==> src/rtl/dphy_tx_pkg.sv <==
// Shared types and default timing for the 4-lane D-PHY TX stub.
package dphy_tx_pkg;

  typedef enum logic [2:0] {
    ST_IDLE,
    ST_LP01,
    ST_LP00,
    ST_HS_ZERO,
    ST_SYNC,
    ST_COLLECT,
    ST_SERIAL,
    ST_TRAIL
  } state_e;

  typedef enum logic [2:0] {
    LANE_HOLD,
    LANE_LP,
    LANE_ZERO,
    LANE_LOAD,
    LANE_SHIFT,
    LANE_TRAIL
  } lane_op_e;

  // LP line states packed as {p, n}
  localparam logic [1:0] LP11 = 2'b11;
  localparam logic [1:0] LP01 = 2'b01;
  localparam logic [1:0] LP00 = 2'b00;

  localparam int unsigned DEF_T_LPX   = 4;
  localparam int unsigned DEF_T_PREP  = 4;
  localparam int unsigned DEF_T_ZERO  = 8;
  localparam int unsigned DEF_T_TRAIL = 4;
  localparam logic [7:0]  SYNC_BYTE   = 8'hB8;

  function automatic logic is_hs_state(input state_e s);
    return s inside {ST_HS_ZERO, ST_SYNC, ST_COLLECT, ST_SERIAL, ST_TRAIL};
  endfunction

endpackage

==> src/rtl/dphy_lane_ser.sv <==
// One data lane: 8-bit load/shift serialiser driving a registered p/n pair.
// In HS the pair is always complementary and holds its last bit on LANE_HOLD.
module dphy_lane_ser
  import dphy_tx_pkg::*;
(
  input  logic       clk,
  input  logic       rst,
  input  lane_op_e   op,
  input  logic [1:0] lp_state,
  input  logic [7:0] load_byte,
  output logic       lane_p,
  output logic       lane_n
);

  logic       p_q, p_d;
  logic       n_q, n_d;
  logic [7:0] sh_q, sh_d;

  always_comb begin
    p_d  = p_q;
    n_d  = n_q;
    sh_d = sh_q;
    case (op)
      LANE_LP: begin
        p_d = lp_state[1];
        n_d = lp_state[0];
      end
      LANE_ZERO: begin
        p_d = 1'b0;
        n_d = 1'b1;
      end
      LANE_LOAD: begin
        p_d  = load_byte[0];
        n_d  = ~load_byte[0];
        sh_d = {1'b0, load_byte[7:1]};
      end
      LANE_SHIFT: begin
        p_d  = sh_q[0];
        n_d  = ~sh_q[0];
        sh_d = {1'b0, sh_q[7:1]};
      end
      LANE_TRAIL: begin
        p_d = ~p_q;
        n_d = p_q;
      end
      default: ;
    endcase
  end

  always_ff @(posedge clk) begin
    if (rst) begin
      p_q  <= 1'b1;
      n_q  <= 1'b1;
      sh_q <= '0;
    end else begin
      p_q  <= p_d;
      n_q  <= n_d;
      sh_q <= sh_d;
    end
  end

  assign lane_p = p_q;
  assign lane_n = n_q;

endmodule

==> src/rtl/dphy_tx_stub_4lane.sv <==
// Behavioural 4-lane MIPI D-PHY TX stub: AXI-S bytes striped over 4 lanes, one HS bit per clk.
// Optional statistics counters (frame_cnt, byte_cnt) when DPHY_TX_STATS_EN is defined.
module dphy_tx_stub_4lane
  import dphy_tx_pkg::*;
#(
  parameter int unsigned T_LPX   = DEF_T_LPX,
  parameter int unsigned T_PREP  = DEF_T_PREP,
  parameter int unsigned T_ZERO  = DEF_T_ZERO,
  parameter int unsigned T_TRAIL = DEF_T_TRAIL
) (
  input  logic        clk,
  input  logic        rst,
  input  logic        s_axis_tvalid,
  output logic        s_axis_tready,
  input  logic [7:0]  s_axis_tdata,
  input  logic        s_axis_tlast,
  input  logic        s_axis_tuser,
  output logic        mipi_clk_p,
  output logic        mipi_clk_n,
  output logic [3:0]  mipi_data_p,
  output logic [3:0]  mipi_data_n,
`ifdef DPHY_TX_STATS_EN
  output logic [15:0] frame_cnt,
  output logic [31:0] byte_cnt,
`endif
  output state_e      dbg_state
);

  // AXI-S: a byte moves on a rising edge where tvalid && tready; tready is
  // high only in COLLECT and the source may not drop tvalid once raised
  // until that handshake occurs.
  state_e          state_q, state_d;
  logic [3:0]      cnt_q, cnt_d;
  logic [1:0]      idx_q, idx_d;
  logic [3:0][7:0] slot_q, slot_d;
  logic            grp_last_q, grp_last_d;
  logic            tready_q, tready_d;
  logic            clk_p_q, clk_p_d;
  logic            clk_n_q, clk_n_d;

  lane_op_e        lane_op;
  logic [1:0]      lane_lp;
  logic [3:0][7:0] lane_byte;
  logic            hs;

  assign hs = s_axis_tvalid && tready_q;

  always_comb begin
    state_d    = state_q;
    idx_d      = idx_q;
    slot_d     = slot_q;
    grp_last_d = grp_last_q;
    lane_op    = LANE_HOLD;
    lane_lp    = LP11;
    lane_byte  = '0;
    case (state_q)
      ST_IDLE: begin
        lane_op = LANE_LP;
        idx_d   = 2'd0;
        if (s_axis_tvalid) begin
          state_d = ST_LP01;
          lane_lp = LP01;
        end
      end
      ST_LP01: begin
        lane_op = LANE_LP;
        lane_lp = LP01;
        if (cnt_q == 4'(T_LPX - 1)) begin
          state_d = ST_LP00;
          lane_lp = LP00;
        end
      end
      ST_LP00: begin
        lane_op = LANE_LP;
        lane_lp = LP00;
        if (cnt_q == 4'(T_PREP - 1)) begin
          state_d = ST_HS_ZERO;
          lane_op = LANE_ZERO;
        end
      end
      ST_HS_ZERO: begin
        lane_op = LANE_ZERO;
        if (cnt_q == 4'(T_ZERO - 1)) begin
          state_d   = ST_SYNC;
          lane_op   = LANE_LOAD;
          lane_byte = {4{SYNC_BYTE}};
        end
      end
      ST_SYNC: begin
        if (cnt_q == 4'd7) begin
          state_d = ST_COLLECT;
          idx_d   = 2'd0;
        end else begin
          lane_op = LANE_SHIFT;
        end
      end
      ST_COLLECT: begin
        if (hs) begin
          slot_d[idx_q] = s_axis_tdata;
          idx_d         = idx_q + 2'd1;
          if (idx_q == 2'd3 || s_axis_tlast) begin
            state_d    = ST_SERIAL;
            lane_op    = LANE_LOAD;
            grp_last_d = s_axis_tlast;
            // Slots beyond the current byte are stale from an earlier group
            for (int i = 0; i < 4; i++) begin
              if (i < int'(idx_q))       lane_byte[i] = slot_q[i];
              else if (i == int'(idx_q)) lane_byte[i] = s_axis_tdata;
              else                       lane_byte[i] = 8'h00;
            end
          end
        end
      end
      ST_SERIAL: begin
        if (cnt_q == 4'd7) begin
          idx_d = 2'd0;
          if (grp_last_q) begin
            state_d = ST_TRAIL;
            lane_op = LANE_TRAIL;
          end else begin
            state_d = ST_COLLECT;
          end
        end else begin
          lane_op = LANE_SHIFT;
        end
      end
      ST_TRAIL: begin
        if (cnt_q == 4'(T_TRAIL - 1)) begin
          state_d = ST_IDLE;
          lane_op = LANE_LP;
        end
      end
      default: begin
        state_d = ST_IDLE;
        lane_op = LANE_LP;
      end
    endcase

    cnt_d    = (state_d != state_q) ? 4'd0 : cnt_q + 4'd1;
    tready_d = (state_d == ST_COLLECT);

    // Clock lane runs HS from the first HS-0 cycle, phase 0 on entry
    if (is_hs_state(state_d)) begin
      clk_p_d = (state_q == ST_LP00) ? 1'b0 : ~clk_p_q;
      clk_n_d = ~clk_p_d;
    end else begin
      clk_p_d = 1'b1;
      clk_n_d = 1'b1;
    end
  end

  always_ff @(posedge clk) begin
    if (rst) begin
      state_q    <= ST_IDLE;
      cnt_q      <= 4'd0;
      idx_q      <= 2'd0;
      slot_q     <= '0;
      grp_last_q <= 1'b0;
      tready_q   <= 1'b0;
      clk_p_q    <= 1'b1;
      clk_n_q    <= 1'b1;
    end else begin
      state_q    <= state_d;
      cnt_q      <= cnt_d;
      idx_q      <= idx_d;
      slot_q     <= slot_d;
      grp_last_q <= grp_last_d;
      tready_q   <= tready_d;
      clk_p_q    <= clk_p_d;
      clk_n_q    <= clk_n_d;
    end
  end

  for (genvar g = 0; g < 4; g++) begin : g_lane
    dphy_lane_ser u_lane (
      .clk       (clk),
      .rst       (rst),
      .op        (lane_op),
      .lp_state  (lane_lp),
      .load_byte (lane_byte[g]),
      .lane_p    (mipi_data_p[g]),
      .lane_n    (mipi_data_n[g])
    );
  end

`ifdef DPHY_TX_STATS_EN
  logic [15:0] frame_cnt_q, frame_cnt_d;
  logic [31:0] byte_cnt_q, byte_cnt_d;

  always_comb begin
    frame_cnt_d = frame_cnt_q;
    byte_cnt_d  = byte_cnt_q;
    if (hs) begin
      byte_cnt_d = byte_cnt_q + 32'd1;
      if (s_axis_tuser) frame_cnt_d = frame_cnt_q + 16'd1;
    end
  end

  always_ff @(posedge clk) begin
    if (rst) begin
      frame_cnt_q <= '0;
      byte_cnt_q  <= '0;
    end else begin
      frame_cnt_q <= frame_cnt_d;
      byte_cnt_q  <= byte_cnt_d;
    end
  end

  assign frame_cnt = frame_cnt_q;
  assign byte_cnt  = byte_cnt_q;
`else
  logic unused_tuser;
  assign unused_tuser = s_axis_tuser;
`endif

  assign s_axis_tready = tready_q;
  assign mipi_clk_p    = clk_p_q;
  assign mipi_clk_n    = clk_n_q;
  assign dbg_state     = state_q;

endmodule

==> config.mk <==
export PLATFORM = ihp-sg13g2
export DESIGN_NAME = dphy_tx_stub_4lane
export DESIGN_NICKNAME = d
export VERILOG_FILES = /design/src/rtl/dphy_tx_pkg.sv /design/src/rtl/dphy_lane_ser.sv /design/src/rtl/dphy_tx_stub_4lane.sv
export SDC_FILE = /design/constraint.sdc
export NUM_CORES = 1
export LEC_CHECK = 0
export CAP_MARGIN = 20
export CORE_MARGIN = 18
export CORE_UTILIZATION = 62
export DETAILED_ROUTE_END_ITERATION = 10
export DONT_BUFFER_PORTS = 1
export PLACE_DENSITY = 0.81
export SLEW_MARGIN = 20
export SYNTH_ARGS = -nofsm -noshare
export SYNTH_HDL_FRONTEND = slang
export SYNTH_SLANG_ARGS = --single-unit
export TNS_END_PERCENT = 50
==> constraint.sdc <==
create_clock -name clk -period 2.6 [get_ports clk]
set_input_delay 0.52 -clock clk [delete_from_list [all_inputs] [get_ports clk]]
set_output_delay 0.52 -clock clk [all_outputs]
set_load 0.05 [all_outputs]
==> results of run 1 <==
-- power groups by stage --
stage,clock [W],sequential (W),combinational [W]
after CTS,0.000798,0.00155,0.0000707
after global placement,0,0.00156,0.0000682
after global routing,0.000849,0.00155,0.0000830
after detailed placement,0,0.00156,0.0000704
after floorplan,0,0.00155,0.0000920
final,0.000782,0.00155,0.0000739
-- cell usage after synthesis, drive strengths merged --
| master | number | share of area |
|---|---|---|
| dfrbpq | 73 | 0.46 |
| a22oi | 25 | 0.035 |
| or3 | 1 | 0.0016 |
| and3 | 1 | 0.0016 |
| or4 | 2 | 0.0037 |
| nand2b | 22 | 0.026 |
| a221oi | 18 | 0.034 |
| buf | 59 | 0.074 |
| nor2b | 6 | 0.0070 |
| nand3 | 4 | 0.0047 |
| a21oi | 65 | 0.077 |
| tiehi | 1 | 0.00093 |
| nand2 | 70 | 0.066 |
| inv | 25 | 0.018 |
| nand4 | 2 | 0.0028 |
| or2 | 3 | 0.0035 |
| xnor2 | 3 | 0.0056 |
| nor2 | 24 | 0.023 |
| o21ai | 24 | 0.028 |
| and2 | 8 | 0.0093 |
| nor3 | 27 | 0.034 |
| nor4 | 3 | 0.0070 |
| nand3b | 4 | 0.0065 |
| mux2 | 26 | 0.061 |
| a21o | 7 | 0.011 |
-- layout make-up --
type,instances,area share
Clock buffer,17,0.0466
Clock inverter,7,0.00453
Inverter,25,0.0164
Multi-Input combinational cell,345,0.413
Sequential cell,73,0.425
Tie cell,73,0.0630
Timing Repair Buffer,36,0.0311
-- placed cells by master, fill, tap and decap left out, drive strengths merged --
| cell | synthesis | routed |
|---|---|---|
| a21oi | 65 | 65 |
| nand4 | 2 | 2 |
| a221oi | 18 | 18 |
| mux2 | 26 | 26 |
| or2 | 3 | 3 |
| and3 | 1 | 1 |
| nand3 | 4 | 4 |
| tiehi | 1 | 73 |
| nor4 | 3 | 3 |
| dfrbpq | 73 | 73 |
| inv | 25 | 32 |
| nor2b | 6 | 6 |
| or4 | 2 | 2 |
| nand2b | 22 | 22 |
| a21o | 7 | 7 |
| xnor2 | 3 | 3 |
| buf | 59 | 53 |
| nor3 | 27 | 27 |
| or3 | 1 | 1 |
| a22oi | 25 | 25 |
| and2 | 8 | 8 |
| nand2 | 70 | 70 |
| nand3b | 4 | 4 |
| o21ai | 24 | 24 |
| nor2 | 24 | 24 |
-- state kept, by name, indices dropped and copies added, names as in the netlist, 2 cells and up --
signal and count:
g_lane.u_lane.lane_p 4, slot_q 24, dbg_state 3, cnt_q 4
g_lane.u_lane.lane_n 4, idx_q 2, g_lane.u_lane.sh_q 28
-- worst max path at each step --
stage / start / to / slack [ns]
finish: s_axis_tready / g_lane[0].u_lane.sh_q[3] / 0.67
floorplan: s_axis_tvalid / g_lane[1].u_lane.lane_p / 1.17
detailed placement: s_axis_tvalid / g_lane[0].u_lane.sh_q[3] / 0.59
CTS: s_axis_tready / g_lane[0].u_lane.sh_q[3] / 0.68
global route: s_axis_tready / g_lane[0].u_lane.sh_q[3] / 0.54
global placement: s_axis_tvalid / g_lane[0].u_lane.sh_q[3] / 0.64
-- through the flow --
stage / hold WS [ns] / setup slack (ns)
floorplan: 0.274 / 1.17
global placement: 0.281 / 0.644
detailed placement: 0.287 / 0.589
CTS: 0.255 / 0.679
global route: 0.250 / 0.541
finish: 0.246 / 0.671
-- routing by layer --
layer | up-vias | routed length [µm] | part of all wire
Metal3 | 90 | 5650 | 0.42
Metal5 | - | 0 | 0
Metal1 | 1852 | - | -
Metal4 | 0 | 575 | 0.043
Metal2 | 1659 | 7300 | 0.54
-- cell families (layout without fill, tap and decap cells) --
group / Yosys count / after routing / share of synthesized area
AOI/OAI and AO/OA: 139 / 139 / 0.185
muxes: 26 / 26 / 0.0607
and+or+nand+nor: 177 / 177 / 0.197
buffers and inverters: 84 / 85 / 0.0915
other: 1 / 73 / 0.000934
DFF: 73 / 73 / 0.460
xor gates and xnor gates: 3 / 3 / 0.00560
-- critical path: stages, from the launching register on --
cell      delay, ns
dfrbpq_1       0.33
nand3b_1       0.40
nor3_2         0.29
buf_1          0.19
buf_1          0.17
buf_1          0.17
nor3_1         0.06
a221oi_1       0.10
a21oi_1        0.09
==> summary.txt, run 1 <==
Chip width: 148 µm
Detail Route Antenna Nets: 0
H-tree level count: 4
Routed WL: 13,500 µm
First-pass GRT wire length: 22,000 µm
Final cell count without fillers: 576
# port buffers: 0
Number of remaining DRC errors: 0
Crit path kind: flip-flop to flip-flop
Final nets: 584
Area Overhead vs Synth: 8.24%
Via density: 6.25
Die area: 21,900 µm²
Status: finished with violations
Reg clk slew, reported paths: 0.04 ns
Final HPWL DP: 10,000 µm
Metal2 Use GR: 0.236
DR pass1 iterations: 4
Mapped Avg Cell Area: 15.5 µm²
Net Sw Power: 0.000384 W
Final setup fails: 0
Cells after Synth: 503
Final Slew Violations: 0
Register area: 3580 µm²
Post-placement cell count: 552
CP max FO: 7
Synthesized flop and latch total: 73
Global Route Usage Sum: 0.0887
CTS root buf: buf_4
Initial antenna violation count: 0
Max-slew headroom: 0.809
Metal4 Track Usage GR: 0.00106
Core Area: 12,200 µm²
Die Y: 148 µm
CP Capture Type: flip-flop
GP Congestion: 0.464
Clk buf depth: 2
Reg-to-reg slack, setup: 0.67 ns
Worst setup SP type: flip-flop
Placement Cell Area: 7980 µm²
Tmin final: 1.93 ns
Internal power: 0.00202 W
Total power: 0.00240 W
Hold endpoint: g_lane[0].u_lane.sh_q[0]
Post-Syn Area: 7770 µm²
Fin. Hold Viols: 0
CP arrival: 2.14 ns
Initial core utilization: 0.637
Grt Metal3 use: 0.130
Share of layout cells above drive strength 1: 0.0451
CTS Hold Bufs: 0
Synth unique cells: 34
IO Pins: 27
Leak Pwr: 273 nW
Failing checks: max-fanout violations
Warnings, synthesis: 1
Min-delay worst type: input port to flip-flop
Sequential-to-total area share from yosys stat: 0.460
Post-cts repair resize count: 0
Fill count: 593
Max Freq: 519 MHz
Post-route cell area: 8410 µm²
Max VDD drop: 3.18 mV
DRT iter0 DRCs: 252
Total gr overflow: 0
Worst r2r src: s_axis_tready
Worst r2r dst: g_lane[0].u_lane.sh_q[3]
Worst R2R Path Depth: 8
Post-CTS Setup Repair Bufs: 0
CTS tree: done
N_taps: 0
Inserted Clock Buffers: 17
RSZ-0062 raised after global routing: false
Reg power frac: 0.644
Multi-input logic area: 3480 µm²
Row count: 29
Final Cycle Share: 0.742
Cell Pwr Density: 285 nW/µm²
Largest net degree at the start of global routing: 62
CTS sink cnt: 73
Combinational share of power: 0.031
Required @ worst endpoint: 2.81 ns
GRT Max-Usage Layer: Metal2
Power share of the clock group: 0.326
Setup TNS: 0 ns
Pins over their fanout limit: 1
Via total after detailed routing: 3,601
Final Util: 0.689
Worst Skew: 0.00354 ns
Switching part of the total: 0.160
Drt wl/cell: 23.5 µm
Worst slew pin tran: 0.478 ns
Skew-Pair Late Insertion Delay: 0.34 ns
Hold path cells: 1
Vias in the first global route: 3,532
Max Cap Viol: 0
Hold Startpoint: rst
Ant diodes: 0
No activity file was read; power rests on OpenSTA's default activity.
==> inputs of run 2 (changes only) <==
==> constraint.sdc (replaced) <==
create_clock -name clk -period 1.9 [get_ports clk]
set_input_delay 0.38 -clock clk [delete_from_list [all_inputs] [get_ports clk]]
set_output_delay 0.38 -clock clk [all_outputs]
set_load 0.05 [all_outputs]
==> run 2 against run 1 <==
Effect of this change: total power up 37%; register-to-register slack worse by 0.46 ns; non-clock buffer count up 6; design area up 0.60%; the flow still finishes with violations (max-fanout violations); highest routed layer unchanged; via count up 2.0%; critical path type unchanged.
==> summary.txt, run 2 (synthesis results as in run 1) <==
Number of remaining DRC errors: 0 (unchanged)
Setup TNS: 0 ns (unchanged)
Die Y: 148 µm (unchanged)
Routed WL: 13,800 µm (+2.4%)
Row count: 29 (unchanged)
Pins over their fanout limit: 1 (unchanged)
Post-CTS Setup Repair Bufs: 0 (unchanged)
Global Route Usage Sum: 0.0925 (+0.00382)
Reg-to-reg slack, setup: 0.21 ns (-0.46 ns)
Worst Skew: 0.00347 ns (-0.0000785 ns)
Worst slew pin tran: 0.447 ns (-0.0314 ns)
Final Util: 0.693 (+0.00416)
DRT iter0 DRCs: 266 (+5.6%)
Clk buf depth: 2 (unchanged)
Initial core utilization: 0.637 (unchanged)
Leak Pwr: 272 nW (-0.64%)
CP arrival: 1.87 ns (-0.27 ns)
IO Pins: 27 (unchanged)
Biggest register: g_lane.u_lane.sh_q
Fin. Hold Viols: 0 (unchanged)
Initial antenna violation count: 0 (unchanged)
Status: finished with violations
CTS Hold Bufs: 0 (unchanged)
Area Overhead vs Synth: 8.89%
Cell Pwr Density: 387 nW/µm² (+36%)
CTS tree: done
Final setup fails: 0 (unchanged)
First-pass GRT wire length: 23,200 µm (+5.4%)
H-tree level count: 4 (unchanged)
Fill count: 589 (-0.67%)
Post-cts repair resize count: 0 (unchanged)
Die area: 21,900 µm² (unchanged)
Final Cycle Share: 0.888 (+0.146)
Min-delay worst type: input port to flip-flop
CTS sink cnt: 73 (unchanged)
Worst setup SP type: flip-flop
Core Area: 12,200 µm² (unchanged)
CP Capture Type: flip-flop
CTS root buf: buf_4
Final nets: 590 (+1.0%)
RSZ-0062 raised after global routing: false
Max-slew headroom: 0.822 (+0.0125)
Skew-Pair Late Insertion Delay: 0.33 ns (about the same)
# port buffers: 0 (unchanged)
Worst r2r src: cnt_q[0]
GP Congestion: 0.505 (+8.7%)
Via density: 6.31 (+0.92%)
Max Freq: 593 MHz (+14%)
Crit path kind: flip-flop to flip-flop
Tmin final: 1.69 ns (-0.241 ns)
Vias in the first global route: 3,609 (+2.2%)
Drt wl/cell: 23.8 µm (+1.3%)
Hold path cells: 1 (unchanged)
Worst setup startpoint: cnt_q[0]
Commonest non-fill, non-tap cells in the layout: dfrbpq_1, tiehi, nand2_1
Largest net degree at the start of global routing: 62 (unchanged)
Crit path capture: g_lane[3].u_lane.sh_q[1]
Required @ worst endpoint: 2.09 ns (-0.72 ns)
CP max FO: 8 (+1)
Inserted Clock Buffers: 17 (unchanged)
N_taps: 0 (unchanged)
Reg clk slew, reported paths: 0.03 ns (about the same)
Max VDD drop: 11.5 mV (+260%)
Worst r2r dst: g_lane[3].u_lane.sh_q[1]
Detail Route Antenna Nets: 0 (unchanged)
Ant diodes: 0 (unchanged)
Max Cap Viol: 0 (unchanged)
Via total after detailed routing: 3,672 (+2.0%)
Final HPWL DP: 10,400 µm (+3.5%)
Biggest regs: g_lane.u_lane.sh_q (28), slot_q (24)
Chip width: 148 µm (unchanged)
DR pass1 iterations: 4 (unchanged)
Share of layout cells above drive strength 1: 0.0515 (+0.00641)
Worst R2R Path Depth: 5 (-3)
Total gr overflow: 0 (unchanged)
Final Slew Violations: 0 (unchanged)
Max reg flops: 28 (unchanged)
Failing checks: max-fanout violations
[run 2: cell count changes in the layout (fill, tap and decap cells not counted), sizes merged]
cell | previous run | this run
buf | 53 | 59
[run 2: report_power, final]
part           switching (W)  internal (W)
logic              0.0000674     0.0000367
clock network       0.000418      0.000645
registers          0.0000327       0.00208
total               0.000518       0.00276
[run 2: worst min-delay path by stage]
stage | endpoint | slack, ns | startpoint
after floorplan | g_lane[1].u_lane.sh_q[5] | 0.27 | g_lane[1].u_lane.sh_q[5]
after global placement | g_lane[1].u_lane.sh_q[1] | 0.28 | g_lane[1].u_lane.sh_q[1]
after detailed placement | slot_q[8] | 0.29 | slot_q[8]
after CTS | slot_q[11] | 0.11 | rst
after global routing | idx_q[1] | 0.11 | rst
final | g_lane[1].u_lane.sh_q[0] | 0.11 | rst
[run 2: layer usage]
layer | vias up | routed length [µm] | track usage
Metal4 | 0 | 773 | 0.00170
Metal2 | 1651 | 7680 | 0.262
Metal5 | - | 0 | 0
Metal1 | 1865 | - | -
Metal3 | 156 | 5390 | 0.124
[run 2: area by class of cell]
| cell class | count | area (µm²) | share of cell area |
|---|---|---|---|
| flip-flops and latches | 73 | 3580 | 0.423 |
| multi-input cells | 345 | 3480 | 0.411 |
| tie cells | 73 | 530 | 0.0626 |
| clock buffers | 17 | 392 | 0.0463 |
| repair buffers | 42 | 312 | 0.0369 |
| inverters | 25 | 138 | 0.0163 |
| clock inverters | 7 | 38.1 | 0.00450 |
[run 2: worst max-delay path, cell delays in order, from the launching register on]
cell,delay [ns]
dfrbpq_1,0.23
nand3b_1,0.32
nor4_2,0.44
nor3_2,0.20
buf_1,0.18
a221oi_1,0.18
[run 2: metrics by stage]
stage | total power (W) | area, µm² | hold slack, ns | std cells | setup slack (ns)
6_report | 0.00328 | 8460 | 0.109 | 582 | 0.213
3_5_place_dp | 0.00223 | 8030 | 0.289 | 558 | 0.259
2_1_floorplan | 0.00224 | 8300 | 0.274 | 575 | 0.573
5_1_grt | 0.00338 | 8460 | 0.107 | 582 | 0.0997
3_3_place_gp | 0.00223 | 8030 | 0.280 | 558 | 0.291
4_1_cts | 0.00329 | 8460 | 0.109 | 582 | 0.254
==> inputs of run 3 (changes only) <==
--- a/config.mk
+++ b/config.mk
@@ -10,6 +10,7 @@
 export CORE_UTILIZATION = 62
 export DETAILED_ROUTE_END_ITERATION = 10
 export DONT_BUFFER_PORTS = 1
+export MAX_ROUTING_LAYER = Metal4
 export PLACE_DENSITY = 0.81
 export SLEW_MARGIN = 20
 export SYNTH_ARGS = -nofsm -noshare
==> run 3 against run 2 <==
Effect of this change: the flow still finishes with violations (max-fanout violations); clock skew about the same; total power about the same; combinational power about the same; worst hold slack better by 0.0050 ns; via count up 0.74%; critical path depth unchanged; flip-flop and latch count unchanged; utilization unchanged; clock power about the same; first-iteration DRC count down 4.9%; fmax up 0.56%; register-to-register slack about the same; critical endpoint is now g_lane[3].u_lane.sh_q[5]; largest power group unchanged.
==> summary.txt, run 3 (synthesis results as in run 1) <==
Status: finished with violations
Failing checks: max-fanout violations
Post-route cell area: 8460 µm² (unchanged)
DRT iter0 DRCs: 253 (-4.9%)
Post-CTS Setup Repair Bufs: 0 (unchanged)
CTS tree: done
Clk buf depth: 2 (unchanged)
Setup TNS: 0 ns (unchanged)
Power share of the clock group: 0.324 (about the same)
Routed WL: 13,900 µm (+0.49%)
Internal power: 0.00276 W (about the same)
Final Slew Violations: 0 (unchanged)
Number of remaining DRC errors: 0 (unchanged)
Row count: 29 (unchanged)
Post-placement cell count: 558 (unchanged)
Vias in the first global route: 3,626 (+0.47%)
Detail Route Antenna Nets: 0 (unchanged)
Largest net degree at the start of global routing: 62 (unchanged)
Final setup fails: 0 (unchanged)
Die area: 21,900 µm² (unchanged)
Multi-input logic area: 3480 µm² (unchanged)
Worst setup SP type: flip-flop
Pins over their fanout limit: 1 (unchanged)
Required @ worst endpoint: 2.09 ns (about the same)
CTS root buf: buf_4
Hold Startpoint: rst
Final HPWL DP: 10,400 µm (unchanged)
Via total after detailed routing: 3,699 (+0.74%)
Drt wl/cell: 23.9 µm (+0.49%)
Reg power frac: 0.645 (about the same)
Post-cts repair resize count: 0 (unchanged)
CP arrival: 1.86 ns (about the same)
Total gr overflow: 0 (unchanged)
Cell Pwr Density: 387 nW/µm² (about the same)
Max Freq: 596 MHz (+0.56%)
Initial core utilization: 0.637 (unchanged)
Worst r2r src: cnt_q[0]
Max-slew headroom: 0.830 (+0.00873)
Hold endpoint: dbg_state[1]
Leak Pwr: 272 nW (unchanged)
Final Cycle Share: 0.883 (-0.00490)
Max VDD drop: 11.5 mV (about the same)
H-tree level count: 4 (unchanged)
Register area: 3580 µm² (unchanged)
Biggest register: g_lane.u_lane.sh_q
Fin. Hold Viols: 0 (unchanged)
CP max FO: 8 (unchanged)
Hold WS: 0.114 ns (+0.00503 ns)
Crit path kind: flip-flop to flip-flop
CTS sink cnt: 73 (unchanged)
Ant diodes: 0 (unchanged)
CTS Hold Bufs: 0 (unchanged)
Inserted Clock Buffers: 17 (unchanged)
Chip width: 148 µm (unchanged)
Hold path cells: 1 (unchanged)
Worst Skew: 0.00331 ns (-0.000161 ns)
Max reg flops: 28 (unchanged)
Share of layout cells above drive strength 1: 0.0515 (unchanged)
Switching part of the total: 0.157 (-0.000471)
RSZ-0062 raised after global routing: false
Skew-Pair Late Insertion Delay: 0.33 ns (about the same)
Net Sw Power: 0.000516 W (-0.35%)
CP Capture Type: flip-flop
Biggest regs: g_lane.u_lane.sh_q (28), slot_q (24)
Core Area: 12,200 µm² (unchanged)
N_taps: 0 (unchanged)
Reg clk slew, reported paths: 0.03 ns (about the same)
IO Pins: 27 (unchanged)
Max Cap Viol: 0 (unchanged)
Commonest non-fill, non-tap cells in the layout: dfrbpq_1, tiehi, nand2_1
Via density: 6.36 (+0.74%)
GP Congestion: 0.624 (+24%)
# port buffers: 0 (unchanged)
Combinational share of power: 0.032 (about the same)
Placement Cell Area: 8030 µm² (unchanged)
First-pass GRT wire length: 23,300 µm (+0.35%)
Area Overhead vs Synth: 8.89% (unchanged)
Worst r2r dst: g_lane[3].u_lane.sh_q[5]
Total power: 0.00328 W (about the same)
Initial antenna violation count: 0 (unchanged)
Worst slew pin tran: 0.425 ns (-0.0219 ns)
Tmin final: 1.68 ns (-0.00932 ns)
Fill count: 589 (unchanged)
Final nets: 590 (unchanged)
Reg-to-reg slack, setup: 0.22 ns (about the same)
Worst R2R Path Depth: 5 (unchanged)
Global Route Usage Sum: 0.128 (+0.0360)
Final cell count without fillers: 582 (unchanged)
Die Y: 148 µm (unchanged)
DR pass1 iterations: 4 (unchanged)
Min-delay worst type: input port to flip-flop
==> run 3: worst max-delay path by stage <==
stage / startpoint / end / slack (ns) / cells past startpoint
6_report: cnt_q[0] / g_lane[3].u_lane.sh_q[5] / 0.22 / 5
5_1_grt: cnt_q[0] / g_lane[3].u_lane.sh_q[5] / 0.1 / 5
4_1_cts: cnt_q[0] / g_lane[3].u_lane.sh_q[5] / 0.25 / 5
3_5_place_dp: cnt_q[0] / g_lane[3].u_lane.sh_q[1] / 0.26 / 5
3_3_place_gp: s_axis_tvalid / slot_q[18] / 0.29 / 6
2_1_floorplan: dbg_state[2] / g_lane[1].u_lane.lane_p / 0.57 / 8
==> run 3: worst max-delay path, cell delays in order (launching register included) <==
cell and delay (ns):
dfrbpq_1 0.23, nand3b_1 0.31, nor4_2 0.43, nor3_2 0.20, buf_1 0.18, a221oi_1 0.18
==> run 3: per-layer routing <==
metal   track usage  share of wire  routed length [µm]  vias up
Metal1            -              -                   -     1869
Metal2        0.262           0.56                7740     1681
Metal3        0.124           0.39                5410      149
Metal4      0.00170          0.055                 759        0
Metal5            -              0                   0        -
==> run 3: cell type report <==
type / count / area share
Clock buffer: 17 / 0.0463
Clock inverter: 7 / 0.00450
Inverter: 25 / 0.0163
Multi-Input combinational cell: 345 / 0.411
Sequential cell: 73 / 0.423
Tie cell: 73 / 0.0626
Timing Repair Buffer: 42 / 0.0369
==> run 3: power by group through the flow <==
| stage | clock network [W] | logic (W) | registers (W) |
|---|---|---|---|
| final | 0.00106 | 0.000104 | 0.00211 |
| after global routing | 0.00115 | 0.000118 | 0.00211 |
| after CTS | 0.00108 | 0.000100 | 0.00211 |
| after detailed placement | 0 | 0.0000998 | 0.00213 |
| after global placement | 0 | 0.0000971 | 0.00213 |
| after floorplan | 0 | 0.000126 | 0.00211 |
==> run 3: per-stage QoR <==
step                worst slack [ns]   util
finish                         0.222  0.693
global route                  0.0989  0.693
CTS                            0.254  0.693
detailed placement             0.259  0.658
global placement               0.291  0.658
floorplan                      0.573      -
